**src/rtl/adf4159_spi_monitor_pkg.sv**
```systemverilog
// rtl/adf4159_spi_monitor_pkg.sv - shared word width, register indices and address type for the ADF4159 SPI monitor
package ADF4159_PKG;

    localparam int WORD_WIDTH  = 32;
    localparam int COUNT_WIDTH = 6;

    typedef logic [2:0] regAddr_t;

    localparam regAddr_t R0_FRAC_INT  = 3'd0;
    localparam regAddr_t R1_LSB_FRAC  = 3'd1;
    localparam regAddr_t R2_R_DIV     = 3'd2;
    localparam regAddr_t R3_FUNCTION  = 3'd3;
    localparam regAddr_t R4_CLOCK     = 3'd4;
    localparam regAddr_t R5_DEVIATION = 3'd5;
    localparam regAddr_t R6_STEP      = 3'd6;
    localparam regAddr_t R7_DELAY     = 3'd7;

    // The ADF4159 control bits sit in the three LSBs of every word.
    function automatic regAddr_t wordAddress(input logic [WORD_WIDTH-1:0] word);
        return word[2:0];
    endfunction

endpackage

```
**src/rtl/adf4159_spi_monitor_if.sv**
```systemverilog
// rtl/adf4159_spi_monitor_if.sv - three-wire write-only SPI bus to the ADF4159
interface adf4159_spi_monitor_if;
    logic sClk;
    logic data;
    logic latch;

    modport master (output sClk, output data, output latch);
    modport slave  (input  sClk, input  data, input  latch);
endinterface

```
**src/rtl/adf4159_spi_sync.sv**
```systemverilog
// rtl/adf4159_spi_sync.sv - synchroniser plus registered rising-edge detect for one SPI line
module adf4159_spi_sync #(
    parameter int STAGES = 2
) (
    input  logic ipClk,
    input  logic ipReset,
    input  logic ipLine,
    output logic opLevel,
    output logic opRise
);
    logic [STAGES:0]   pipe;
    logic [STAGES+1:0] primed;

    // primed[k] marks that pipe[k] (and, at the top bit, opLevel) holds a real
    // post-reset sample, so a line already high at reset release is not an edge.
    always_ff @(posedge ipClk) begin
        if (ipReset) begin
            pipe    <= '0;
            primed  <= '0;
            opLevel <= 1'b0;
            opRise  <= 1'b0;
        end else begin
            pipe    <= {pipe[STAGES-1:0], ipLine};
            primed  <= {primed[STAGES:0], 1'b1};
            opLevel <= pipe[STAGES];
            opRise  <= pipe[STAGES] & ~opLevel & primed[STAGES+1];
        end
    end
endmodule

```
**src/rtl/adf4159_spi_monitor.sv**
```systemverilog
// rtl/adf4159_spi_monitor.sv - passive ADF4159 SPI word receiver with address decode
// Optional shadow register file when ADF4159_MONITOR_SHADOW_EN is defined.
module adf4159_spi_monitor
    import ADF4159_PKG::*;
#(
    parameter int SYNC_STAGES = 2
) (
    input  logic                  ipClk,
    input  logic                  ipReset,
    adf4159_spi_monitor_if.slave  spi,
    output logic                  opValid,
    output regAddr_t              opAddress,
    output logic [WORD_WIDTH-1:0] opData,
    output logic                  opError,
    output logic [15:0]           opWordCount
`ifdef ADF4159_MONITOR_SHADOW_EN
    ,
    input  regAddr_t              ipRdAddress,
    output logic [WORD_WIDTH-1:0] opRdData,
    output logic [7:0]            opWritten
`endif
);
    logic sClkLevel, sClkRise;
    logic dataLevel, dataRise;
    logic latchLevel, latchRise;
    logic unusedLines;

    adf4159_spi_sync #(.STAGES(SYNC_STAGES)) uSyncSClk (
        .ipClk(ipClk), .ipReset(ipReset), .ipLine(spi.sClk),
        .opLevel(sClkLevel), .opRise(sClkRise)
    );
    adf4159_spi_sync #(.STAGES(SYNC_STAGES)) uSyncData (
        .ipClk(ipClk), .ipReset(ipReset), .ipLine(spi.data),
        .opLevel(dataLevel), .opRise(dataRise)
    );
    adf4159_spi_sync #(.STAGES(SYNC_STAGES)) uSyncLatch (
        .ipClk(ipClk), .ipReset(ipReset), .ipLine(spi.latch),
        .opLevel(latchLevel), .opRise(latchRise)
    );

    assign unusedLines = sClkLevel ^ dataRise;

    logic [WORD_WIDTH-1:0]  shiftReg;
    logic [COUNT_WIDTH-1:0] bitCount;
    logic [15:0]            wordCount;
    logic                   accept;

    assign accept      = latchRise && (bitCount >= COUNT_WIDTH'(WORD_WIDTH));
    assign opWordCount = wordCount;

    // A latch edge takes priority: any SClk edge seen in the same cycle is dropped.
    always_ff @(posedge ipClk) begin
        if (ipReset) begin
            shiftReg  <= '0;
            bitCount  <= '0;
            wordCount <= '0;
            opValid   <= 1'b0;
            opError   <= 1'b0;
            opAddress <= '0;
            opData    <= '0;
        end else begin
            opValid <= 1'b0;
            opError <= 1'b0;
            if (latchRise) begin
                bitCount <= '0;
                if (accept) begin
                    opValid   <= 1'b1;
                    opData    <= shiftReg;
                    opAddress <= wordAddress(shiftReg);
                    wordCount <= wordCount + 16'd1;
                end else begin
                    opError <= 1'b1;
                end
            end else if (sClkRise && !latchLevel) begin
                shiftReg <= {shiftReg[WORD_WIDTH-2:0], dataLevel};
                if (bitCount != '1) begin
                    bitCount <= bitCount + 1'b1;
                end
            end
        end
    end

`ifdef ADF4159_MONITOR_SHADOW_EN
    logic [WORD_WIDTH-1:0] shadow [8];

    // Written on the same edge that raises opValid, so the registered read
    // shows the new value on the cycle after the strobe.
    always_ff @(posedge ipClk) begin
        if (ipReset) begin
            for (int i = 0; i < 8; i++) begin
                shadow[i] <= '0;
            end
            opWritten <= '0;
            opRdData  <= '0;
        end else begin
            if (accept) begin
                shadow[wordAddress(shiftReg)]    <= shiftReg;
                opWritten[wordAddress(shiftReg)] <= 1'b1;
            end
            opRdData <= shadow[ipRdAddress];
        end
    end
`endif
endmodule

```
**src/flat_wrapper.sv**
```systemverilog
// flat-port wrapper written by rule: the top's interface ports become plain ports
module adf4159_spi_monitor_flat import ADF4159_PKG::*;
#(
    parameter int SYNC_STAGES = 2
)
  (ipClk, ipReset, opValid, opAddress, opData, opError, opWordCount, spi_sClk, spi_data, spi_latch);
  adf4159_spi_monitor_if spi_i ();
  input  logic ipClk;
  input  logic ipReset;
  output logic opValid;
  output regAddr_t opAddress;
  output logic [WORD_WIDTH-1:0] opData;
  output logic opError;
  output logic [15:0] opWordCount;
  input wire logic [$bits(spi_i.sClk)-1:0] spi_sClk;
  input wire logic [$bits(spi_i.data)-1:0] spi_data;
  input wire logic [$bits(spi_i.latch)-1:0] spi_latch;
  assign spi_i.sClk = spi_sClk;
  assign spi_i.data = spi_data;
  assign spi_i.latch = spi_latch;
  adf4159_spi_monitor #(.SYNC_STAGES(SYNC_STAGES)) u_core (.ipClk(ipClk), .ipReset(ipReset), .spi(spi_i), .opValid(opValid), .opAddress(opAddress), .opData(opData), .opError(opError), .opWordCount(opWordCount));
endmodule
```
**config.mk**
```make
export PLATFORM = asap7
export DESIGN_NAME = adf4159_spi_monitor_flat
export DESIGN_NICKNAME = d
export VERILOG_FILES = /design/src/rtl/adf4159_spi_monitor_pkg.sv /design/src/rtl/adf4159_spi_monitor_if.sv /design/src/rtl/adf4159_spi_sync.sv /design/src/rtl/adf4159_spi_monitor.sv /design/src/flat_wrapper.sv
export SDC_FILE = /design/constraint.sdc
export NUM_CORES = 1
export LEC_CHECK = 0
export ABC_AREA = 1
export BUFFER_PORTS_ARGS = -buffer_cell BUFx2_ASAP7_75t_R
export CAP_MARGIN = 20
export CORE_MARGIN = 1.5
export CORE_UTILIZATION = 54
export CORNER = WC
export CTS_BUF_LIST = BUFx2_ASAP7_75t_R BUFx4_ASAP7_75t_R BUFx8_ASAP7_75t_R
export DETAILED_ROUTE_END_ITERATION = 16
export HOLD_SLACK_MARGIN = 12.0
export PLACE_DENSITY = 0.82
export SETUP_SLACK_MARGIN = 40.0
export SYNTH_ARGS = -nofsm -noshare
export SYNTH_HDL_FRONTEND = slang
export SYNTH_SLANG_ARGS = --single-unit
```
**constraint.sdc**
```tcl
# times in ps, capacitances in fF
create_clock -name ipClk -period 810 [get_ports ipClk]
set_input_delay 81 -clock ipClk [delete_from_list [all_inputs] [get_ports ipClk]]
set_output_delay 81 -clock ipClk [all_outputs]
set_load 1 [all_outputs]
```
== After elaboration in Yosys (flattened, before gate mapping) ==
Index checks and enable logic that the tools add are counted.
Widths: inputs -> output; s select.

* Register bits after elaboration: 113
* Input bits: 5

* Add/subtract/negate cells: 2
* Order comparisons: 1
* Equality and inequality tests: 1
* Mux-type cells: 4
* Bitwise operators: 7
* Reductions and logical operators: 8

{| class="wikitable"
|+ Operators with widths
! operator !! count
|-
| $add 16x1->16 const B || 1
|-
| $add 6x1->6 const B || 1
|-
| $ge 6x6->1 const B || 1
|-
| $ne 6x6->1 const B || 1
|-
| $reduce_and 2->1 || 3
|-
| $and 1x1->1 || 4
|-
| $mux 1 || 4
|-
| $reduce_or 2->1 || 2
|-
| $not 1->1 || 3
|-
| $logic_and 1x1->1 || 2
|-
| $logic_not 1->1 || 1
|}

== Depth between registers and ports, before layout ==
Gate-level depths: netlist (run 1).

* Depth in word-level cells: 3
* Gate-level depth with buffers: 8
* Depth with buffers taken out: 8

== Modules after synthesis ==
Synthesis (run 1) repeated with hierarchy kept, for this count alone.

* Cell total of the unflattened synthesis: 556
* Area, all modules: 73.177 um^2

{| class="wikitable"
|+ By module, submodules not included
! module !! instances !! cells each !! area an instance (um^2)
|-
| adf4159_spi_monitor || 1 || 481 || 60.886
|-
| adf4159_spi_sync || 3 || 25 || 4.097
|}

== Worst setup path before layout (run 1) ==
OpenSTA, ideal clock, no wires.

* Kind: register to register
* From: reg u_core.bitCount[5]
* To: reg u_core.wordCount[10], in the netlist u_core.opWordCount[10]
* Setup time: 28.3 ps
* Arrival time: 338.3 ps
* Required time: 781.7 ps
* Setup slack: 443.4 ps
* Stages on the path, launching flop included: 7
* Path buffers: 0
* Path through: DFFHQNx1 NOR2x2 NAND2x2 NOR2x2 NAND3x1 AND2x2 OA21x2

* Cells in the longest elaborated chain, start to end: 3

{| class="wikitable"
|+ Ends and longest elaborated chain
! element !! RTL line !! source
|-
| start: declaration || adf4159_spi_monitor.sv:44 || <nowiki>logic [COUNT_WIDTH-1:0] bitCount;</nowiki>
|-
| start signal: assignment || adf4159_spi_monitor.sv:77 || <nowiki>bitCount <= bitCount + 1'b1;</nowiki>
|-
| $ge 6x6->1 || adf4159_spi_monitor.sv:48 || <nowiki>assign accept = latchRise && (bitCount >= COUNT_WIDTH'(WORD_WIDTH));</nowiki>
|-
| $logic_and 1x1->1 || adf4159_spi_monitor.sv:48 ||
|-
| $reduce_and 2->1 (no source line) || - ||
|-
| end signal: assignment || adf4159_spi_monitor.sv:70 || <nowiki>wordCount <= wordCount + 16'd1;</nowiki>
|-
| end: declaration || adf4159_spi_monitor.sv:45 || <nowiki>logic [15:0] wordCount;</nowiki>
|}

Every way passes these cells.
A chain may end at the register's enable or synchronous reset.

== Final worst setup path (run 1) ==
Same ends and word-level chain as after synthesis.

==> results of run 1 <==
[per-stage QoR]
stage / cell area [um2] / power (mW)
floorplan: 63.70 / 0.1319
global placement: 65.68 / 0.1320
detailed placement: 65.68 / 0.1321
CTS: 67.90 / 0.1950
global route: 67.90 / 0.1986
finish: 67.90 / 0.1939
[routing by layer]
layer  vias to the layer above  wire, um  global-route usage [%]
M3                         135       438                   11.50
M5                           0        22                   1.398
M6                           0         0                       0
M2                        1904       373                   12.75
M4                          30        83                   2.805
M1                        1557         -                       -
M7                           -         0                       0
[cell type report]
type                       instances  share of cell area, %
sequential                       106                  45.52
timing repair buffer              61                  6.614
clock buffer                      11                  1.868
tap                               78                  3.350
inverter                         101                  6.592
clock inverter                     5                  1.074
multi-input combinational        238                  34.98
[power groups by stage]
stage                     clock network, mW  logic [mW]  registers (mW)
after global routing                 0.0715     0.00490           0.122
after CTS                            0.0681     0.00468           0.122
after floorplan                           0     0.00436           0.128
after global placement                    0     0.00441           0.128
after detailed placement                  0     0.00448           0.128
final                                0.0671     0.00466           0.122
[final timing paths]
| check | end | slack [ps] | depth (start not counted) |
|---|---|---|---|
| hold / removal | u_core.uSyncSClk.pipe[0] | 33 | 3 |
| hold reg to reg | u_core.uSyncData.opLevel | 68 | 1 |
| setup / recovery | u_core.opWordCount[10] | 329 | 6 |
| setup reg to reg | u_core.opWordCount[10] | 329 | 6 |
[critical path, stage by stage, from the launching register on]
cell                  delay (ps)
DFFHQNx1_ASAP7_75t_R         111
NOR2x2_ASAP7_75t_R            99
NAND2x2_ASAP7_75t_R           72
NOR2x2_ASAP7_75t_R            47
NAND3x1_ASAP7_75t_R           53
AND2x2_ASAP7_75t_R            45
OA21x2_ASAP7_75t_R            32
[cells by family (layout without fill, tap and decap cells)]
logic type,after synthesis,in the layout,synth area share [%]
flops,106,106,48.52
compound gates,131,131,22.00
simple gates,107,107,15.29
buf+inv,162,178,14.19
[registers in the layout (all words and copies together), names as in the netlist, 3 cells and up]
register / count
u_core.bitCount: 6
u_core.opData: 32
u_core.opWordCount: 16
u_core.shiftReg: 32
u_core.uSyncData.pipe: 3
u_core.uSyncLatch.pipe: 3
u_core.uSyncLatch.primed: 4
u_core.uSyncSClk.pipe: 3
[cells in the final DEF (no fill, tap or decap)]
cell type / count
OA211x2_ASAP7_75t_R: 34
INVx3_ASAP7_75t_R: 1
AO21x1_ASAP7_75t_R: 9
AOI21x1_ASAP7_75t_R: 13
BUFx2_ASAP7_75t_R: 60
NAND2x1_ASAP7_75t_R: 46
BUFx4_ASAP7_75t_R: 9
AND3x1_ASAP7_75t_R: 9
NAND3x1_ASAP7_75t_R: 1
INVx4_ASAP7_75t_R: 1
DFFHQNx1_ASAP7_75t_R: 106
BUFx8_ASAP7_75t_R: 2
OAI21x1_ASAP7_75t_R: 6
AND3x2_ASAP7_75t_R: 1
NOR2x2_ASAP7_75t_R: 3
NAND2x2_ASAP7_75t_R: 2
OA21x2_ASAP7_75t_R: 69
NOR2x1_ASAP7_75t_R: 34
CKINVDCx8_ASAP7_75t_R: 1
INVx6_ASAP7_75t_R: 1
INVx5_ASAP7_75t_R: 2
INVx2_ASAP7_75t_R: 2
INVx1_ASAP7_75t_R: 98
AND2x2_ASAP7_75t_R: 11
BUFx5_ASAP7_75t_R: 1
==> reports/metrics.cfg, run 1 <==
[outcome]
run_status=finished clean

[finish]
total_number_of_nets_in_the_final_design=522
antennaDiodeCount=0
fin_util_pct=59.71
regArea_um2=30.91
final-instance-count-excl-fill=600
fill_cells=571
fraction_of_final_layout_cells_with_drive_strength_greater_than_1_pct=38.31
area_used_by_multi_input_combinational_logic_um2=23.75
layout-area-overhead-vs-synth_pct=6.592

[power]
combinationalPowerShare_pct=2.4
maximum_resistive_drop_on_vdd_uv=1417
leakage_nw=926.7
switching_share_pct=22.74
internal_power_mw=0.1489
power_frac_seq_pct=63.0
power.density_cell_area_nw_per_um2=2856
clkPwrFrac_pct=34.6
power_switching_mw=0.04410

[synthesis]
synth_commonest_cells=DFFHQNx1_ASAP7_75t_R, INVx1_ASAP7_75t_R, OA21x2_ASAP7_75t_R
seq_area_frac_synth_pct=48.52
synth_net_count=511
syn-instance-count=506
ys_seq_elements=106
post_synth.cell_area_avg_um2=0.1259
synth-warning-count=1
yosysMostFrequentCell=DFFHQNx1_ASAP7_75t_R
postSynth.topFlopCell=DFFHQNx1_ASAP7_75t_R
synthDominantCellAreaShare_pct=48.52
syn_area_um2=63.70
synth_cell_types=19
synth_top_cell_by_area=DFFHQNx1_ASAP7_75t_R
async_reset_ff_share_pct=0
synth.top_cells.by_area=DFFHQNx1_ASAP7_75t_R, OA21x2_ASAP7_75t_R, INVx1_ASAP7_75t_R, NAND2x1_ASAP7_75t_R, BUFx2_ASAP7_75t_R

[sta]
grt_setup_unrepaired=no
setup_tns_ps=0
timing.fmax_ghz=2.078
worst_slack_ps=328.8
finalCritPeriodShare_pct=59.40
whs_ps=33.35
min_period_ps=481.2
final-hold-violation-count=0
finalSetupViolCount=0
max_slew_margin_pct=4.640
tightestPinTransition_ps=305.2
fin_skew_ps=8.061
timing_max_transition_violations_final=0

[detailed_routing]
wl_per_cell_um=1.530
postRouteWirelength_um=918
drt-initial-drc-count=127
detail_route.drc_violations=0
detail-route-antenna-nets=0
vias=3626
avgViaCountPerCell=6.043
detail_route.first_pass.iterations=4

[flow_run]
max_cap_violations=0

[setup_path]
setup.worst_path.class=flop to flop
r2r_start=u_core.bitCount[5]
critical_path.startpoint_type=flop
worst-path-max-fanout=37
worstSetupStartpoint=u_core.bitCount[5]
critical_path_arrival_ps=558
critPathCaptureType=flop
worst_ep_required_time_ps=887

[floorplan]
dieWidth_um=13.86
fp-row-count=39
coreArea_um2=113.7
io_pins=58
effective_utilization_at_floorplan_pct=56.01
fp.dieH_um=13.86
floorplan.die_area_um2=192.1

[min_path]
holdCritStartpoint=spi_sClk
hold_path_class=input port to flop

[clock_tree]
clock_tree.buffer_depth=2
ctsHtreeMaxLevel=3
post_cts_resize_count=0
cts_tree=built
cts_post_setup_buffers_inserted=0
cts-hold-fix-buffers=3
root_buf_cell=BUFx4_ASAP7_75t_R
clk_latency_ps=96
cts_made_buffers=9
clock-sinks=106
cts.clk_slew.worst_paths_ps=50

[global_route]
maximum_number_of_pins_on_one_net_before_global_route_repair=83
grtUsageTotal_pct=5.814
grt_pass1_wl_um=1534
grt_pass1_vias=3543
gr-total-overflow=0

[placed_design]
gp_congestion=0.5398
placed_cells=581
dpl_worst_slack_ps=333.5
numPortBuffers=57
hpwlAfterDp_um=617.2

Note: power is estimated with default switching activity, not from simulation.
==> run 2: changes to the inputs <==
==> constraint.sdc (replaced) <==
# times in ps, capacitances in fF
create_clock -name ipClk -period 450 [get_ports ipClk]
set_input_delay 45 -clock ipClk [delete_from_list [all_inputs] [get_ports ipClk]]
set_output_delay 45 -clock ipClk [all_outputs]
set_load 1 [all_outputs]
==> run 2 against run 1 <==
Global-route usage rose by 0.16 points. Combinational power rose by 94%. Non-clock buffer count rose by 11. Maximum frequency rose by 22%. Sequential share of layout area fell by 0.31 points. Design area rose by 0.69%. Critical path depth did not move. Highest routed layer unchanged.
==> reports/metrics.cfg, run 2 (synthesized netlist as in run 1, its figures left out) <==
[outcome]
run_status=finished clean

[sta]
tightestPinTransition_ps=191.0
timing.fmax_ghz=2.531
timing_max_transition_violations_final=0
fin_skew_ps=6.737
finalCritPeriodShare_pct=87.80
setup_tns_ps=0
grt_setup_unrepaired=no
max_slew_margin_pct=40.33
final-hold-violation-count=0
finalSetupViolCount=0
min_period_ps=395.1

[detailed_routing]
detail_route.drc_violations=0
detail-route-antenna-nets=0
drt-initial-drc-count=106
avgViaCountPerCell=6.134
wl_per_cell_um=1.504
vias=3748
detail_route.first_pass.iterations=4
postRouteWirelength_um=919

[floorplan]
effective_utilization_at_floorplan_pct=56.01
coreArea_um2=113.7
fp.dieH_um=13.86
dieWidth_um=13.86
fp-row-count=39
floorplan.die_area_um2=192.1
io_pins=58

[power]
power_switching_mw=0.07569
combinationalPowerShare_pct=2.7
switching_share_pct=22.37
power.density_cell_area_nw_per_um2=4948
leakage_nw=936.0
maximum_resistive_drop_on_vdd_uv=2714
clkPwrFrac_pct=32.4
internal_power_mw=0.2617
power_frac_seq_pct=64.9

[global_route]
grtUsageTotal_pct=5.979
grt_pass1_wl_um=1589
maximum_number_of_pins_on_one_net_before_global_route_repair=68
gr-total-overflow=0
grt_pass1_vias=3659

[setup_path]
critical_path.startpoint_type=flop
worst-path-max-fanout=7
critical_path_buf_inv_count=0
r2r_start=u_core.bitCount[5]
max_stage_delay_ps=111
path_cells=NOR2x2, NAND2x2, NOR2x2, NAND3x1, AND2x2, OA21x2
crit_slowest_cell=DFFHQNx1_ASAP7_75t_R
critPathTopFamily=simple AND/OR/NAND/NOR gates
worstSetupStartpoint=u_core.bitCount[5]
critPathCaptureType=flop
critical_path_arrival_ps=470
cp_common_cell=NOR2x2_ASAP7_75t_R
worst_ep_required_time_ps=525
setup.worst_path.class=flop to flop

[clock_tree]
clk_latency_ps=94
post_cts_resize_count=0
root_buf_cell=BUFx4_ASAP7_75t_R
cts_post_setup_buffers_inserted=0
cts-hold-fix-buffers=11
cts.clk_slew.worst_paths_ps=45
cts_made_buffers=9
clock-sinks=106
cts_tree=built
clock_tree.buffer_depth=2
ctsHtreeMaxLevel=3

[placed_design]
hpwlAfterDp_um=629.7
numPortBuffers=57
placed_cells=584
gp_congestion=0.5346

[finish]
layout-area-overhead-vs-synth_pct=7.324
mostFrequentLayoutCell=DFFHQNx1_ASAP7_75t_R
antennaDiodeCount=0
fin_util_pct=60.12
layout_common_cells=DFFHQNx1_ASAP7_75t_R, INVx1_ASAP7_75t_R, BUFx2_ASAP7_75t_R
final-instance-count-excl-fill=611
total_number_of_nets_in_the_final_design=533
fraction_of_final_layout_cells_with_drive_strength_greater_than_1_pct=39.59
fill_cells=603

[min_path]
holdCritStartpoint=ipReset
hold_path_class=input port to flop

[flow_run]
max_cap_violations=0

==> run 2: through the flow <==
| step | power (mW) | cell area (um2) | worst slack [ps] | hold slack (ps) |
|---|---|---|---|---|
| 6_report | 0.3383 | 68.37 | 54.90 | 21.60 |
| 5_1_grt | 0.3465 | 68.37 | 43.46 | 18.40 |
| 4_1_cts | 0.3402 | 68.37 | 54.86 | 18.60 |
| 3_5_place_dp | 0.2372 | 65.97 | 63.02 | 72.42 |
| 2_1_floorplan | 0.2367 | 63.70 | 83.37 | 55.94 |
| 3_3_place_gp | 0.2371 | 65.97 | 72.54 | 71.93 |
==> run 2: final cells by class <==
class	instances	area (um2)	share of cell area, %
clock buffer	10	1.094	1.599
clock inverter	6	0.4957	0.7251
inverter	101	4.476	6.547
multi-input combinational	238	23.75	34.74
sequential	106	30.91	45.21
tap	78	2.274	3.327
timing repair buffer	72	5.365	7.848
==> run 2: power by group through the flow <==
stage               Combinational (mW)  Clock (mW)  Sequential [mW]
finish                         0.00905       0.110            0.220
global route                   0.00965       0.117            0.220
CTS                            0.00902       0.111            0.220
detailed placement             0.00781           0            0.229
global placement               0.00771           0            0.229
floorplan                      0.00735           0            0.229
==> run 2: worst reg2reg max path, stage by stage (launching register included) <==
cell and delay [ps]:
DFFHQNx1_ASAP7_75t_R 111, NOR2x2_ASAP7_75t_R 51, NAND2x2_ASAP7_75t_R 45, NOR2x2_ASAP7_75t_R 40, NAND3x1_ASAP7_75t_R 53, AND2x2_ASAP7_75t_R 46
OA21x2_ASAP7_75t_R 31
==> run 2: path summary, 6_finish.rpt <==
path,slack (ps),depth (start not counted),end
max reg2reg,55,6,u_core.opWordCount[10]
min reg2reg,67,1,u_core.uSyncSClk.pipe[2]
min,22,4,u_core.uSyncLatch.primed[0]
max,55,6,u_core.opWordCount[10]
==> run 2: per-layer routing <==
layer,vias up,global-route usage [%],routed length [um]
M2,2009,12.84,377
M1,1579,-,-
M4,28,2.846,75
M5,0,1.294,19
M7,-,0,0
M3,132,12.20,447
M6,0,0,0
